[src/rtl/branch_resolve_unit_if.sv]
// Port bundle for branch_resolve_unit: EX-stage operands and comparator flags in,
// redirect / flush / status / prediction out. The pipeline side uses master.
interface branch_resolve_unit_if #(
    parameter int XLEN = 32
);
    logic            i_valid;
    logic            i_stall;
    logic            i_is_branch;
    logic            i_is_jal;
    logic            i_is_jalr;
    logic [2:0]      i_funct3;
    logic            i_lt;
    logic            i_eq;
    logic [XLEN-1:0] i_pc;
    logic [XLEN-1:0] i_imm;
    logic [XLEN-1:0] i_rs1;
    logic            i_pred_taken;
    logic [XLEN-1:0] i_fetch_pc;

    logic            o_cmp_unsigned;
    logic            o_redirect;
    logic [XLEN-1:0] o_redirect_pc;
    logic [XLEN-1:0] o_link;
    logic            o_flush;
    logic            o_misaligned;
    logic            o_illegal;
    logic            o_fetch_pred;
    logic [31:0]     o_branch_cnt;
    logic [31:0]     o_taken_cnt;

    modport slave (
        input  i_valid, i_stall, i_is_branch, i_is_jal, i_is_jalr, i_funct3,
               i_lt, i_eq, i_pc, i_imm, i_rs1, i_pred_taken, i_fetch_pc,
        output o_cmp_unsigned, o_redirect, o_redirect_pc, o_link, o_flush,
               o_misaligned, o_illegal, o_fetch_pred, o_branch_cnt, o_taken_cnt
    );

    modport master (
        output i_valid, i_stall, i_is_branch, i_is_jal, i_is_jalr, i_funct3,
               i_lt, i_eq, i_pc, i_imm, i_rs1, i_pred_taken, i_fetch_pc,
        input  o_cmp_unsigned, o_redirect, o_redirect_pc, o_link, o_flush,
               o_misaligned, o_illegal, o_fetch_pred, o_branch_cnt, o_taken_cnt
    );
endinterface

[src/rtl/branch_resolve_unit.sv]
// EX-stage branch/jump resolution with redirect + flush sequencer towards IF/ID.
// Optional macro BRANCH_PREDICT_EN adds a 2-bit BHT and redirects only on mispredict.
module branch_resolve_unit #(
    parameter int XLEN         = 32,
    parameter int FLUSH_CYCLES = 2,
    parameter int BHT_ENTRIES  = 64
) (
    input  logic                 clk,
    input  logic                 rst,
    branch_resolve_unit_if.slave bus
);
    localparam logic [1:0] ST_IDLE     = 2'd0;
    localparam logic [1:0] ST_REDIRECT = 2'd1;
    localparam logic [1:0] ST_FLUSH    = 2'd2;

    localparam int            CW         = (FLUSH_CYCLES > 2) ? $clog2(FLUSH_CYCLES) : 1;
    localparam bit            HAS_FLUSH  = (FLUSH_CYCLES > 1);
    localparam logic [CW-1:0] FLUSH_LOAD = HAS_FLUSH ? CW'(FLUSH_CYCLES - 2) : '0;

    logic [1:0]      state_q, state_d;
    logic [CW-1:0]   flush_cnt_q, flush_cnt_d;
    logic [XLEN-1:0] redirect_pc_q, redirect_pc_d;
    logic [XLEN-1:0] link_q, link_d;
    logic            misaligned_q, misaligned_d;
    logic            illegal_q, illegal_d;
    logic [31:0]     branch_cnt_q, branch_cnt_d;
    logic [31:0]     taken_cnt_q, taken_cnt_d;

    logic            sel_jalr, sel_jal, sel_branch, sel_any;
    logic            cond_true, f3_illegal;
    logic            taken, misaligned, redirect_need, accept;
    logic [XLEN-1:0] pc_plus4, jalr_sum, target, redirect_target;

    // jalr > jal > branch when several type flags are raised together
    assign sel_jalr   = bus.i_is_jalr;
    assign sel_jal    = bus.i_is_jal & ~bus.i_is_jalr;
    assign sel_branch = bus.i_is_branch & ~bus.i_is_jal & ~bus.i_is_jalr;
    assign sel_any    = sel_jalr | sel_jal | sel_branch;

    assign bus.o_cmp_unsigned = bus.i_funct3[1];

    always_comb begin
        cond_true  = 1'b0;
        f3_illegal = 1'b0;
        case (bus.i_funct3)
            3'b000:         cond_true  = bus.i_eq;
            3'b001:         cond_true  = ~bus.i_eq;
            3'b100, 3'b110: cond_true  = bus.i_lt;
            3'b101, 3'b111: cond_true  = ~bus.i_lt;
            default:        f3_illegal = 1'b1;
        endcase
    end

    assign pc_plus4   = bus.i_pc + XLEN'(4);
    assign jalr_sum   = bus.i_rs1 + bus.i_imm;
    assign target     = sel_jalr ? (jalr_sum & ~XLEN'(1)) : (bus.i_pc + bus.i_imm);
    assign taken      = sel_jalr | sel_jal | (sel_branch & cond_true & ~f3_illegal);
    assign misaligned = taken & target[1];
    assign accept     = bus.i_valid & ~bus.i_stall & (state_q == ST_IDLE);
    // a predicted-taken branch that resolves not-taken must fall through to pc+4
    assign redirect_target = taken ? target : pc_plus4;

`ifdef BRANCH_PREDICT_EN
    localparam int IW = $clog2(BHT_ENTRIES);

    logic [IW-1:0]          upd_idx, look_idx;
    logic                   bht_upd;
    logic [BHT_ENTRIES-1:0] bht_msb;

    assign upd_idx  = bus.i_pc[IW+1:2];
    assign look_idx = bus.i_fetch_pc[IW+1:2];
    assign bht_upd  = accept & sel_branch;

    generate
        for (genvar gi = 0; gi < BHT_ENTRIES; gi++) begin : g_bht
            logic [1:0] ctr_q, ctr_d;

            always_comb begin
                ctr_d = ctr_q;
                if (bht_upd && (upd_idx == IW'(gi))) begin
                    if (taken && (ctr_q != 2'b11))
                        ctr_d = ctr_q + 2'd1;
                    else if (!taken && (ctr_q != 2'b00))
                        ctr_d = ctr_q - 2'd1;
                end
            end

            always_ff @(posedge clk or posedge rst) begin
                if (rst)
                    ctr_q <= 2'b01;
                else
                    ctr_q <= ctr_d;
            end

            assign bht_msb[gi] = ctr_q[1];
        end
    endgenerate

    assign bus.o_fetch_pred = bht_msb[look_idx];
    assign redirect_need    = sel_any & ~misaligned & (taken != bus.i_pred_taken);

    logic unused_fetch_bits;
    assign unused_fetch_bits = ^{bus.i_fetch_pc[XLEN-1:IW+2], bus.i_fetch_pc[1:0]};
`else
    assign bus.o_fetch_pred = 1'b0;
    assign redirect_need    = taken & ~misaligned;

    logic unused_pred_inputs;
    assign unused_pred_inputs = ^{bus.i_pred_taken, bus.i_fetch_pc, BHT_ENTRIES[0]};
`endif

    // Sequencer: a stall freezes the state and the flush countdown wherever it is.
    always_comb begin
        state_d     = state_q;
        flush_cnt_d = flush_cnt_q;
        if (!bus.i_stall) begin
            case (state_q)
                ST_IDLE: begin
                    if (accept && redirect_need)
                        state_d = ST_REDIRECT;
                end
                ST_REDIRECT: begin
                    if (HAS_FLUSH) begin
                        state_d     = ST_FLUSH;
                        flush_cnt_d = FLUSH_LOAD;
                    end else begin
                        state_d = ST_IDLE;
                    end
                end
                ST_FLUSH: begin
                    if (flush_cnt_q == '0)
                        state_d = ST_IDLE;
                    else
                        flush_cnt_d = flush_cnt_q - CW'(1);
                end
                default: state_d = ST_IDLE;
            endcase
        end
    end

    always_comb begin
        redirect_pc_d = redirect_pc_q;
        link_d        = link_q;
        misaligned_d  = misaligned_q;
        illegal_d     = illegal_q;
        branch_cnt_d  = branch_cnt_q;
        taken_cnt_d   = taken_cnt_q;
        if (!bus.i_stall) begin
            misaligned_d = accept & misaligned;
            illegal_d    = accept & sel_branch & f3_illegal;
        end
        if (accept && redirect_need)
            redirect_pc_d = redirect_target;
        if (accept && (sel_jal || sel_jalr))
            link_d = pc_plus4;
        if (accept && sel_branch && !f3_illegal) begin
            branch_cnt_d = branch_cnt_q + 32'd1;
            if (taken)
                taken_cnt_d = taken_cnt_q + 32'd1;
        end
    end

    always_ff @(posedge clk or posedge rst) begin
        if (rst) begin
            state_q       <= ST_IDLE;
            flush_cnt_q   <= '0;
            redirect_pc_q <= '0;
            link_q        <= '0;
            misaligned_q  <= 1'b0;
            illegal_q     <= 1'b0;
            branch_cnt_q  <= '0;
            taken_cnt_q   <= '0;
        end else begin
            state_q       <= state_d;
            flush_cnt_q   <= flush_cnt_d;
            redirect_pc_q <= redirect_pc_d;
            link_q        <= link_d;
            misaligned_q  <= misaligned_d;
            illegal_q     <= illegal_d;
            branch_cnt_q  <= branch_cnt_d;
            taken_cnt_q   <= taken_cnt_d;
        end
    end

    // Decoded straight from the state register so reset drops them without a clock.
    assign bus.o_redirect    = (state_q == ST_REDIRECT);
    assign bus.o_flush       = (state_q != ST_IDLE);
    assign bus.o_redirect_pc = redirect_pc_q;
    assign bus.o_link        = link_q;
    assign bus.o_misaligned  = misaligned_q;
    assign bus.o_illegal     = illegal_q;
    assign bus.o_branch_cnt  = branch_cnt_q;
    assign bus.o_taken_cnt   = taken_cnt_q;
endmodule

[src/flat_wrapper.sv]
// flat-port wrapper written by rule: the top's interface ports become plain ports
module branch_resolve_unit_flat 
#(
    parameter int XLEN         = 32,
    parameter int FLUSH_CYCLES = 2,
    parameter int BHT_ENTRIES  = 64
)
  (clk, rst, bus_i_valid, bus_i_stall, bus_i_is_branch, bus_i_is_jal, bus_i_is_jalr, bus_i_funct3, bus_i_lt, bus_i_eq, bus_i_pc, bus_i_imm, bus_i_rs1, bus_i_pred_taken, bus_i_fetch_pc, bus_o_cmp_unsigned, bus_o_redirect, bus_o_redirect_pc, bus_o_link, bus_o_flush, bus_o_misaligned, bus_o_illegal, bus_o_fetch_pred, bus_o_branch_cnt, bus_o_taken_cnt);
  branch_resolve_unit_if #(.XLEN(XLEN)) bus_i ();
  input  logic clk;
  input  logic rst;
  input wire logic [$bits(bus_i.i_valid)-1:0] bus_i_valid;
  input wire logic [$bits(bus_i.i_stall)-1:0] bus_i_stall;
  input wire logic [$bits(bus_i.i_is_branch)-1:0] bus_i_is_branch;
  input wire logic [$bits(bus_i.i_is_jal)-1:0] bus_i_is_jal;
  input wire logic [$bits(bus_i.i_is_jalr)-1:0] bus_i_is_jalr;
  input wire logic [$bits(bus_i.i_funct3)-1:0] bus_i_funct3;
  input wire logic [$bits(bus_i.i_lt)-1:0] bus_i_lt;
  input wire logic [$bits(bus_i.i_eq)-1:0] bus_i_eq;
  input wire logic [$bits(bus_i.i_pc)-1:0] bus_i_pc;
  input wire logic [$bits(bus_i.i_imm)-1:0] bus_i_imm;
  input wire logic [$bits(bus_i.i_rs1)-1:0] bus_i_rs1;
  input wire logic [$bits(bus_i.i_pred_taken)-1:0] bus_i_pred_taken;
  input wire logic [$bits(bus_i.i_fetch_pc)-1:0] bus_i_fetch_pc;
  output wire logic [$bits(bus_i.o_cmp_unsigned)-1:0] bus_o_cmp_unsigned;
  output wire logic [$bits(bus_i.o_redirect)-1:0] bus_o_redirect;
  output wire logic [$bits(bus_i.o_redirect_pc)-1:0] bus_o_redirect_pc;
  output wire logic [$bits(bus_i.o_link)-1:0] bus_o_link;
  output wire logic [$bits(bus_i.o_flush)-1:0] bus_o_flush;
  output wire logic [$bits(bus_i.o_misaligned)-1:0] bus_o_misaligned;
  output wire logic [$bits(bus_i.o_illegal)-1:0] bus_o_illegal;
  output wire logic [$bits(bus_i.o_fetch_pred)-1:0] bus_o_fetch_pred;
  output wire logic [$bits(bus_i.o_branch_cnt)-1:0] bus_o_branch_cnt;
  output wire logic [$bits(bus_i.o_taken_cnt)-1:0] bus_o_taken_cnt;
  assign bus_i.i_valid = bus_i_valid;
  assign bus_i.i_stall = bus_i_stall;
  assign bus_i.i_is_branch = bus_i_is_branch;
  assign bus_i.i_is_jal = bus_i_is_jal;
  assign bus_i.i_is_jalr = bus_i_is_jalr;
  assign bus_i.i_funct3 = bus_i_funct3;
  assign bus_i.i_lt = bus_i_lt;
  assign bus_i.i_eq = bus_i_eq;
  assign bus_i.i_pc = bus_i_pc;
  assign bus_i.i_imm = bus_i_imm;
  assign bus_i.i_rs1 = bus_i_rs1;
  assign bus_i.i_pred_taken = bus_i_pred_taken;
  assign bus_i.i_fetch_pc = bus_i_fetch_pc;
  assign bus_o_cmp_unsigned = bus_i.o_cmp_unsigned;
  assign bus_o_redirect = bus_i.o_redirect;
  assign bus_o_redirect_pc = bus_i.o_redirect_pc;
  assign bus_o_link = bus_i.o_link;
  assign bus_o_flush = bus_i.o_flush;
  assign bus_o_misaligned = bus_i.o_misaligned;
  assign bus_o_illegal = bus_i.o_illegal;
  assign bus_o_fetch_pred = bus_i.o_fetch_pred;
  assign bus_o_branch_cnt = bus_i.o_branch_cnt;
  assign bus_o_taken_cnt = bus_i.o_taken_cnt;
  branch_resolve_unit #(.XLEN(XLEN), .FLUSH_CYCLES(FLUSH_CYCLES), .BHT_ENTRIES(BHT_ENTRIES)) u_core (.clk(clk), .rst(rst), .bus(bus_i));
endmodule
[config.mk]
export PLATFORM = asap7
export DESIGN_NAME = branch_resolve_unit_flat
export DESIGN_NICKNAME = d
export VERILOG_FILES = /design/src/rtl/branch_resolve_unit_if.sv /design/src/rtl/branch_resolve_unit.sv /design/src/flat_wrapper.sv
export SDC_FILE = /design/constraint.sdc
export NUM_CORES = 1
export LEC_CHECK = 0
export ABC_AREA = 1
export BUFFER_PORTS_ARGS = -buffer_cell BUFx4_ASAP7_75t_R
export CELL_PAD_IN_SITES_DETAIL_PLACEMENT = 0
export CELL_PAD_IN_SITES_GLOBAL_PLACEMENT = 1
export CORE_UTILIZATION = 49
export CORNER = WC
export DETAILED_ROUTE_END_ITERATION = 12
export PLACE_DENSITY = 0.85
export SLEW_MARGIN = 30
export SYNTH_ARGS = -nofsm -noshare
export SYNTH_HDL_FRONTEND = slang
export SYNTH_SLANG_ARGS = --single-unit
[constraint.sdc]
# times in ps, capacitances in fF
create_clock -name clk -period 1796 [get_ports clk]
set_input_delay 89.8 -clock clk [delete_from_list [all_inputs] [get_ports clk]]
set_output_delay 89.8 -clock clk [all_outputs]
set_load 0.5 [all_outputs]
==> run_results.csv, run 1 <==
group,metric,value,unit
run_status,status,"completed",
clock_network,cts_setup_buffers,0,
power_and_ir_drop,pwr-share-clk,21.8,%
yosys,syn_area,209,um2
drt,routed-wl-m3,2510,um
clock_network,cts-root-buf,"BUFx4",
hold_path,worst_hold_path_type,"primary input to flip-flop",
critical_path,crit_start,"u_core.state_q[1]$_DFFE_PP0P_",
clock_network,cts_buffers,17,
yosys,synth.yosys.seq_area_share,23.9,%
cells_and_area,drive_gt1_share,28.4,%
clock_network,cts_sinks,132,
power_and_ir_drop,power_switching,0.113,mW
sta,rsz0062_at_grt,"no",
clock_network,clkTransAtPathRegs,23,ps
critical_path,rr_endpoint,"u_core.bus.o_taken_cnt[22]$_DFFE_PP0P_",
drt,avgViaCountPerCell,6.88,
global_route,grt_max_degree,65,
critical_path,crit_required,1894,ps
yosys,synth_largest_area_cell,"DFFASRHQNx1",
cells_and_area,final_cell_mix,"INVx1, BUFx4, NOR2x1",
clock_network,clk_latency,132,ps
sta,skew,8.67,ps
critical_path,crit_slowest_cell,"DFFASRHQNx1",
yosys,ys_top_cells_by_area,"DFFASRHQNx1, AOI21x1, NOR2x1",
yosys,ys.flop_type,"DFFASRHQNx1",
flow_run,cap_violations,0,
cells_and_area,mostFrequentLayoutCell,"INVx1",
power_and_ir_drop,power.density,1280,nW/um2
critical_path,r2r_setup_slack,1012,ps
sta,slew_viol_final,0,
floorplan,die_w,22.7,um
power_and_ir_drop,power.internal,0.198,mW
yosys,synth_top_area_share,23.9,%
drt,route.m4.wl,423,um
critical_path,crit_path_end,"u_core.bus.o_taken_cnt[22]$_DFFE_PP0P_",
cells_and_area,fillCellCount,2421,
power_and_ir_drop,cellLeakagePower,2650,nW
critical_path,worstPathMaxFanout,26,
clock_network,clk_path_buf_depth,2,
sta,fin_crit,784,ps
critical_path,path_cells,"AND4x1 > BUFx2 > AND3x1 > NAND2x1 > INVx3 > NAND2x2 > INVx3 > NAND2x1 > NOR2x1 > AND2x2 > NOR2x1",
yosys,postSynthAreaPerCell,0.117,um2
floorplan,core-area,423,um2
sta,tightestPinTransition,213,ps
yosys,synth-seq-cells,132,
yosys,async_flop_share,100,%
critical_path,crit_type,"flip-flop to flip-flop",
yosys,yosys_warnings,1,
clock_network,cts_max_level,4,
floorplan,fp.dieH,22.7,um
critical_path,cp-start-kind,"flip-flop",
power_and_ir_drop,swShare,36.1,%
critical_path,cp.arrival,881,ps
global_route,grt_pass1_vias,14500,
yosys,yosysUniqueCellTypes,45,
placed_design,portBuffers,240,
sta,slew_headroom,33.3,%
cells_and_area,n_antenna_cell,0,
floorplan,row_count,76,
power_and_ir_drop,power_frac_seq,29.7,%
drt,totalWireLength,4920,um
cells_and_area,syn2layout_area_growth,17.0,%
critical_path,r2r_start,"u_core.state_q[1]$_DFFE_PP0P_",
clock_network,hold_buffers,1,
floorplan,ios,275,
drt,vias,15700,
sta,setup_viol,0,
critical_path,end_kind,"flip-flop",
drt,drt-m2-wl,1840,um
sta,hold_viol_final,0,
clock_network,cts_tree,"done",
sta,min_period_over_period,43.6,%
global_route,track_usage,11.6,%
sta,max_clock_freq,1.28,GHz
critical_path,cpPeakStageDelay,111,ps
floorplan,initial_core_util,49.4,%
power_and_ir_drop,comb_power_share,48.5,%
clock_network,cts-resized-gates,0,
sta,setup-tns-final,0,ps
placed_design,gp_congestion,0.608,
drt,dr.pass1.iters,4,
global_route,grt_overflow,0,
cells_and_area,nets,2261,
power_and_ir_drop,power.total,0.314,mW
critical_path,reg2regPathDepth,11,
drt,route.detailed.drc,0,
placed_design,dp_hpwl,4220,um
global_route,grt_pass1_wl,7560,um
drt,antenna_left,0,
floorplan,die_area,514,um2
drt,post_drt_wl_per_cell,2.16,um
power_and_ir_drop,vdd_drop_max,0.734,mV
drt,drt-initial-drc-count,241,
yosys,synthCells,1785,
==> cell families (layout without fill, tap and decap cells) <==
| family | count (synthesis) | count (layout) | share of synthesized area [%] |
|---|---|---|---|
| DFF | 132 | 132 | 23.9 |
| AOI/OAI and AO/OA | 470 | 470 | 25.3 |
| adders and majority gates | 6 | 6 | 0.446 |
| other | 2 | 133 | 0.0418 |
| xor gates and xnor gates | 160 | 160 | 12.3 |
| and+or+nand+nor | 635 | 635 | 28.4 |
| buffers and inverters | 380 | 595 | 9.64 |
==> power by group through the flow <==
stage	clock network, mW	registers [mW]	logic [mW]
global placement	0	0.0944	0.151
CTS	0.0695	0.0933	0.153
floorplan	0	0.0937	0.103
detailed placement	0	0.0945	0.152
finish	0.0685	0.0932	0.152
global route	0.0724	0.0943	0.161
==> stage by stage <==
stage | cell area, um2 | hold slack (ps) | cells | util (%) | setup slack (ps)
5_1_grt | 245 | 0.871 | 2283 | 57.9 | 976
4_1_cts | 243 | 1.24 | 2273 | 57.5 | 1010
3_5_place_dp | 238 | 82.7 | 2240 | 56.3 | 992
3_3_place_gp | 238 | 81.4 | 2238 | 56.2 | 998
6_report | 245 | 10.4 | 2283 | 57.9 | 1012
2_1_floorplan | 215 | 78.9 | 1916 | - | 1078
==> state kept, by name, summed over array words and instances (netlist names) <==
name / count
u_core.bus.o_link: 32
u_core.bus.o_redirect_pc: 32
u_core.bus.o_taken_cnt: 32
u_core.bus.o_branch_cnt: 32
u_core.state_q: 2
u_core.bus.o_illegal: 1
u_core.bus.o_misaligned: 1
==> synth_stat cells (2+ instances only) <==
cell type,instances
INVx1,291
NOR2x1,227
AOI21x1,207
NAND2x1,201
DFFASRHQNx1,132
OAI21x1,132
XOR2x2,116
AO21x1,75
AND2x2,70
AND3x1,45
XNOR2x2,42
BUFx3,36
OA21x2,31
BUFx2,27
NAND3x1,19
OR2x2,14
AND4x1,13
INVx2,13
NOR3x1,11
NOR2x2,9
AOI22x1,7
NAND2x2,7
OAI22x1,7
OR3x1,7
OR4x1,6
BUFx4f,5
BUFx6f,5
AO22x1,4
MAJx2,4
AOI211x1,3
AND5x1,2
FAx1,2
INVx3,2
XOR2x1,2
==> layer usage <==
layer	share of wire, %	track usage, %
M7	0	0
M5	3.0	2.48
M4	8.6	3.43
M2	37	25.6
M3	51	24.9
M6	0.020	0
==> cell type report <==
type / instances / area [um2] / share of cell area (%)
Tap cell: 152 / 4.43 / 1.81
Multi-Input combinational cell: 1271 / 139 / 56.8
Tie cell: 133 / 5.82 / 2.38
Sequential cell: 132 / 50.0 / 20.4
Inverter: 306 / 13.7 / 5.60
Timing Repair Buffer: 257 / 26.9 / 11.0
Clock inverter: 6 / 0.525 / 0.214
Clock buffer: 26 / 4.46 / 1.82
==> worst min path at each step <==
| stage | startpoint | end | slack, ps | cells past startpoint |
|---|---|---|---|---|
| global route | bus_i_pc[27] | u_core.bus.o_link[27]$_DFFE_PP0P_ | 0.9 | 3 |
| finish | bus_i_pc[27] | u_core.bus.o_link[27]$_DFFE_PP0P_ | 10 | 3 |
| floorplan | u_core.bus.o_taken_cnt[31]$_DFFE_PP0P_ | u_core.bus.o_taken_cnt[31]$_DFFE_PP0P_ | 79 | 1 |
| global placement | u_core.bus.o_taken_cnt[31]$_DFFE_PP0P_ | u_core.bus.o_taken_cnt[31]$_DFFE_PP0P_ | 81 | 1 |
| detailed placement | u_core.bus.o_link[3]$_DFFE_PP0P_ | u_core.bus.o_link[3]$_DFFE_PP0P_ | 83 | 1 |
| CTS | bus_i_stall | u_core.bus.o_misaligned$_DFFE_PP0N_ | 1 | 2 |
==> critical path, delay by kind of cell, from the launching register on <==
kind | cells | cell delay (ps)
DFF | 1 | 111
and+or+nand+nor | 8 | 429
buffers and inverters | 3 | 197
No activity file was read; power rests on OpenSTA's default activity.
==> run 2: changes to the inputs <==
--- a/config.mk
+++ b/config.mk
@@ -9,10 +9,10 @@
 export BUFFER_PORTS_ARGS = -buffer_cell BUFx4_ASAP7_75t_R
 export CELL_PAD_IN_SITES_DETAIL_PLACEMENT = 0
 export CELL_PAD_IN_SITES_GLOBAL_PLACEMENT = 1
-export CORE_UTILIZATION = 49
+export CORE_UTILIZATION = 41
 export CORNER = WC
 export DETAILED_ROUTE_END_ITERATION = 12
-export PLACE_DENSITY = 0.85
+export PLACE_DENSITY = 0.76
 export SLEW_MARGIN = 30
 export SYNTH_ARGS = -nofsm -noshare
 export SYNTH_HDL_FRONTEND = slang
==> constraint.sdc (replaced) <==
# times in ps, capacitances in fF
create_clock -name clk -period 692 [get_ports clk]
set_input_delay 34.6 -clock clk [delete_from_list [all_inputs] [get_ports clk]]
set_output_delay 34.6 -clock clk [all_outputs]
set_load 0.5 [all_outputs]
==> run 2 against run 1 <==
Die area is 18% higher. Register-to-register slack worse by 880 ps. Worst setup slack got worse by 880 ps. Final cell count rose by 2.7%. Via count is 1.6% higher. Sequential share of layout area decreased by 0.49 points. Combinational power grew to 2.6 times the previous value. Routed wire length increased by 5.4%. Non-clock buffer count increased by 48.
==> run_results.csv, run 2 (synthesis gave the netlist of run 1 again) <==
group,metric,value,unit
run_status,status,"completed",
sta,tightestPinTransition,211,ps
clock_network,cts_tree,"done",
drt,route.detailed.drc,0,
sta,min_period_over_period,81.1,%
placed_design,dp_hpwl,4480,um
power_and_ir_drop,swShare,35.9,%
floorplan,initial_core_util,41.5,%
power_and_ir_drop,pwr-share-clk,27.4,%
cells_and_area,fin_cells,2345,
global_route,grt_pass1_vias,14800,
cells_and_area,syn2layout_area_growth,19.9,%
critical_path,cp-start-kind,"flip-flop",
clock_network,cts-root-buf,"BUFx8",
power_and_ir_drop,power.total,0.882,mW
clock_network,cts_sinks,132,
clock_network,cts_buffers,17,
drt,dr.pass1.iters,4,
clock_network,clk_path_buf_depth,2,
hold_path,min-delay-start,"bus_i_pc[29]",
placed_design,portBuffers,240,
power_and_ir_drop,power_switching,0.317,mW
drt,totalWireLength,5190,um
drt,vias,16000,
sta,hold_viol_final,0,
cells_and_area,final_cell_mix,"INVx1, BUFx4, NOR2x1",
power_and_ir_drop,comb_power_share,45.1,%
critical_path,crit_type,"flip-flop to flip-flop",
global_route,track_usage,10.5,%
critical_path,end_kind,"flip-flop",
clock_network,clk_latency,122,ps
hold_path,worst_hold_path_type,"primary input to flip-flop",
clock_network,clkTransAtPathRegs,19,ps
sta,setup-tns-final,0,ps
sta,slew_headroom,33.9,%
flow_run,cap_violations,0,
clock_network,cts_max_level,4,
power_and_ir_drop,power_frac_seq,27.4,%
critical_path,r2r_start,"u_core.state_q[1]$_DFFE_PP0P_",
global_route,grt_pass1_wl,8000,um
cells_and_area,nets,2309,
sta,rsz0062_at_grt,"no",
drt,avgViaCountPerCell,6.81,
drt,post_drt_wl_per_cell,2.21,um
power_and_ir_drop,vdd_drop_max,1.81,mV
floorplan,row_count,83,
drt,drt-initial-drc-count,203,
floorplan,ios,275,
cells_and_area,mostFrequentLayoutCell,"INVx1",
critical_path,reg2regPathDepth,8,
floorplan,core-area,505,um2
power_and_ir_drop,cellLeakagePower,2730,nW
drt,antenna_left,0,
cells_and_area,n_antenna_cell,0,
clock_network,cts-resized-gates,0,
power_and_ir_drop,power.density,3520,nW/um2
global_route,grt_overflow,0,
floorplan,die_w,24.6,um
placed_design,gp_congestion,0.589,
hold_path,whs_path_depth,5,
sta,fin_crit,561,ps
sta,max_clock_freq,1.78,GHz
sta,setup_viol,0,
power_and_ir_drop,power.internal,0.563,mW
clock_network,hold_buffers,46,
critical_path,crit_start,"u_core.state_q[1]$_DFFE_PP0P_",
sta,skew,9.93,ps
floorplan,die_area,605,um2
cells_and_area,drive_gt1_share,30.0,%
critical_path,cp.arrival,647,ps
cells_and_area,fin_util,49.7,%
critical_path,crit_required,778,ps
critical_path,worstPathMaxFanout,14,
global_route,grt_max_degree,54,
floorplan,fp.dieH,24.6,um
sta,slew_viol_final,0,
clock_network,cts_setup_buffers,0,
placed_design,dpl.cell_count,2261,
==> run 2: cell types whose count changed in the layout (fill, tap and decap cells not counted) <==
cell          change
BUFx2            +46
BUFx10           -16
BUFx16f          +15
CKINVDCx5p33      +4
BUFx12f           -3
INVx3             -2
INVx4             +2
BUFx3             +1
BUFx4             -1
BUFx5             +1
INVx2             +1
==> run 2: cell type report <==
class / count / area, um2
flip-flops and latches: 132 / 50.0
clock buffers: 21 / 5.93
fillers: 2795 / 254
repair buffers: 305 / 29.7
multi-input cells: 1271 / 139
well taps: 166 / 4.84
inverters: 306 / 13.7
tie cells: 133 / 5.82
clock inverters: 11 / 1.91
==> run 2: metrics by stage <==
step | hold WS, ps | cell area [um2] | setup WS, ps
2_1_floorplan | 41.6 | 215 | 29.6
3_5_place_dp | 82.6 | 239 | 130
3_3_place_gp | 82.0 | 239 | 133
6_report | 4.10 | 251 | 131
5_1_grt | 0.156 | 251 | 111
4_1_cts | 0.247 | 250 | 131
==> run 2: metal layers <==
| metal | global-route usage, % | wire length (um) | up-vias |
|---|---|---|---|
| M1 | - | - | 6233 |
| M7 | 0 | 0 | - |
| M6 | 0 | 0 | 0 |
| M3 | 22.2 | 2640 | 735 |
| M2 | 23.1 | 2000 | 8872 |
| M4 | 3.64 | 419 | 133 |
| M5 | 2.28 | 126 | 0 |
==> run 2: worst paths after layout <==
kind,to,slack [ps]
worst max register to register,u_core.bus.o_taken_cnt[15]$_DFFE_PP0P_,131
worst min register to register,u_core.bus.o_taken_cnt[31]$_DFFE_PP0P_,82
worst min-delay path,u_core.bus.o_link[29]$_DFFE_PP0P_,4
min in group asynchronous,u_core.bus.o_taken_cnt[29]$_DFFE_PP0P_,17
worst max-delay path,u_core.bus.o_taken_cnt[15]$_DFFE_PP0P_,131
max in group asynchronous,u_core.bus.o_link[26]$_DFFE_PP0P_,464
==> run 2: power by group through the flow <==
stage | Clock [mW] | Sequential (mW) | Combinational (mW)
after floorplan | 0 | 0.243 | 0.263
after global placement | 0 | 0.245 | 0.393
after detailed placement | 0 | 0.245 | 0.395
after CTS | 0.245 | 0.242 | 0.401
after global routing | 0.254 | 0.244 | 0.421
final | 0.242 | 0.242 | 0.398
==> run 2: worst max-delay path: stages (launching register included) <==
cell	delay [ps]
DFFASRHQNx1	103
AND4x1	76
AND3x1	54
NAND2x1	25
INVx3	30
NAND2x2	45
BUFx2	77
OR4x1	65
XOR2x2	50
==> run 3: changes to the inputs <==
==> constraint.sdc (replaced) <==
# times in ps, capacitances in fF
create_clock -name clk -period 475 [get_ports clk]
set_input_delay 23.75 -clock clk [delete_from_list [all_inputs] [get_ports clk]]
set_output_delay 23.75 -clock clk [all_outputs]
set_load 0.5 [all_outputs]
==> run 3 against run 2 <==
Maximum frequency increased by 21%. Clock power grew 47%. Final cell count is 3.1% higher. Global-route usage is 0.31 points higher. Non-clock buffer count is 72 higher. Utilization is 1.1 points higher. Sequential cell count stayed put. Critical endpoint is now u_core.bus.o_taken_cnt[27]$_DFFE_PP0P_. Largest power group unchanged.
==> run_results.csv, run 3 (synthesis gave the netlist of run 1 again) <==
group,metric,value,unit
floorplan,die_area,605,um2
drt,dr.pass1.iters,4,
sta,hold_viol_final,0,
clock_network,clk_latency,121,ps
critical_path,rr_endpoint,"u_core.bus.o_taken_cnt[27]$_DFFE_PP0P_",
global_route,track_usage,10.9,%
power_and_ir_drop,vdd_drop_max,2.65,mV
clock_network,clkTransAtPathRegs,20,ps
sta,tightestPinTransition,203,ps
flow_run,cap_violations,0,
critical_path,r2r_start,"u_core.state_q[1]$_DFFE_PP0P_",
drt,route.m4.wl,416,um
drt,totalWireLength,5330,um
critical_path,cp_num_buf_inv,2,
placed_design,portBuffers,240,
sta,max_clock_freq,2.16,GHz
drt,vias,16300,
cells_and_area,fillCellCount,2840,
cells_and_area,drive_gt1_share,32.3,%
placed_design,dpl.cell_count,2319,
power_and_ir_drop,cellLeakagePower,2850,nW
cells_and_area,fin_cells,2417,
placed_design,dp_hpwl,4590,um
placed_design,gp_congestion,0.603,
drt,drt-m2-wl,2070,um
sta,fin_crit,464,ps
drt,post_drt_wl_per_cell,2.20,um
global_route,grt_max_degree,58,
critical_path,crit_required,557,ps
cells_and_area,syn2layout_area_growth,22.6,%
run_status,status,"completed",
floorplan,ios,275,
clock_network,cts_buffers,17,
critical_path,cpPeakStageDelay,88,ps
hold_path,min-delay-start,"bus_i_rs1[15]",
critical_path,crit_slowest_cell,"DFFASRHQNx1",
sta,final.setup.worst_slack,11.1,ps
sta,slew_headroom,36.5,%
critical_path,worstPathMaxFanout,10,
floorplan,fp.dieH,24.6,um
hold_path,whs_path_depth,4,
drt,drt-initial-drc-count,196,
critical_path,r2r_setup_slack,11,ps
critical_path,cp-start-kind,"flip-flop",
cells_and_area,final_cell_mix,"INVx1, BUFx4, NOR2x1",
sta,slew_viol_final,0,
critical_path,reg2regPathDepth,8,
cells_and_area,final_area,257,um2
sta,min_period_over_period,97.7,%
floorplan,die_w,24.6,um
clock_network,cts_sinks,132,
placed_design,dp_slack,-6.44,ps
cells_and_area,mostFrequentLayoutCell,"INVx1",
floorplan,initial_core_util,41.5,%
hold_path,min_to,"u_core.bus.o_redirect_pc[15]$_DFFE_PP0P_",
clock_network,clk_path_buf_depth,2,
cells_and_area,n_antenna_cell,0,
global_route,grt_overflow,0,
critical_path,crit_family,"simple AND/OR/NAND/NOR gates",
drt,route.detailed.drc,0,
power_and_ir_drop,power.density,5080,nW/um2
critical_path,crit_type,"flip-flop to flip-flop",
placed_design,place_area,244,um2
floorplan,core-area,505,um2
critical_path,path_cells,"AND4x1 > AND3x1 > NAND2x1 > INVx3 > NAND2x2 > BUFx4f > OR3x1 > XOR2x2",
critical_path,cp.arrival,545,ps
floorplan,row_count,83,
clock_network,cts_max_level,4,
drt,routed-wl-m3,2710,um
sta,skew,12.3,ps
global_route,grt_pass1_vias,15100,
drt,avgViaCountPerCell,6.72,
power_and_ir_drop,power.total,1.30,mW
sta,timing.hold.ws,6.49,ps
sta,setup_viol,0,
global_route,grt_pass1_wl,8230,um
cells_and_area,nets,2381,
critical_path,end_kind,"flip-flop",
clock_network,cts_tree,"done",
hold_path,worst_hold_path_type,"primary input to flip-flop",
clock_network,cts-root-buf,"BUFx8",
drt,antenna_left,0,
[run 3: changes by cell type in the layout (fill, tap and decap cells not counted), sizes merged]
cell  before  now
INV      313  315
BUF      326  396
[run 3: final cells by class]
type	count	area, um2	area share [%]
Clock buffer	19	5.69	2.22
Clock inverter	13	2.22	0.864
Inverter	306	13.7	5.35
Multi-Input combinational cell	1271	139	54.2
Sequential cell	132	50.0	19.5
Tap cell	166	4.84	1.89
Tie cell	133	5.82	2.27
Timing Repair Buffer	377	35.1	13.7
[run 3: worst max-delay path by stage]
stage / from / to / slack, ps / depth (start not counted)
floorplan: u_core.state_q[1]$_DFFE_PP0P_ / u_core.bus.o_branch_cnt[27]$_DFFE_PP0P_ / 3 / 8
global placement: bus_i_imm[0] / u_core.state_q[1]$_DFFE_PP0P_ / -4 / 12
detailed placement: bus_i_imm[0] / u_core.bus.o_redirect_pc[0]$_DFFE_PP0P_ / -6 / 12
CTS: u_core.state_q[1]$_DFFE_PP0P_ / u_core.bus.o_taken_cnt[19]$_DFFE_PP0P_ / 6 / 9
global route: u_core.state_q[1]$_DFFE_PP0P_ / u_core.bus.o_taken_cnt[27]$_DFFE_PP0P_ / -0.3 / 8
finish: u_core.state_q[1]$_DFFE_PP0P_ / u_core.bus.o_taken_cnt[27]$_DFFE_PP0P_ / 11 / 8
[run 3: where the power goes]
part / total (mW) / leakage [nW] / switching (mW) / internal, mW
Clock: 0.356 / 148 / 0.140 / 0.216
Combinational: 0.597 / 2390 / 0.302 / 0.293
Sequential: 0.350 / 316 / 0.0324 / 0.317
[run 3: per-stage QoR]
stage | utilization [%] | setup TNS [ps]
4_1_cts | 50.7 | 0
6_report | 50.8 | 0
5_1_grt | 50.8 | -0.259
3_3_place_gp | 48.3 | -31.5
3_5_place_dp | 48.3 | -27.8
2_1_floorplan | - | 0
[run 3: worst min-delay path, stage by stage]
cell and delay (ps):
BUFx4 32, XOR2x2 45, AO21x1 32, AOI21x1 14
[run 3: metal layers]
metal,global-route usage (%),part of all wire [%],up-vias
M1,-,-,6377
M2,24.2,39,8977
M3,22.8,51,755
M4,3.23,7.8,142
M5,2.49,2.4,2
M6,0,0,0
M7,0,0,-
[run 3: timing repair]
| action | 4_1_cts | 5_1_grt |
|---|---|---|
| endpoints found under the hold margin | 90 | 3 |
| gates cloned | 0 | 0 |
| endpoints found under the setup margin | 2 | 7 |
| resized for setup | 1 | 6 |
| pin swaps | 0 | 2 |
| hold buffers | 59 | 3 |
| setup buffers | 0 | 4 |
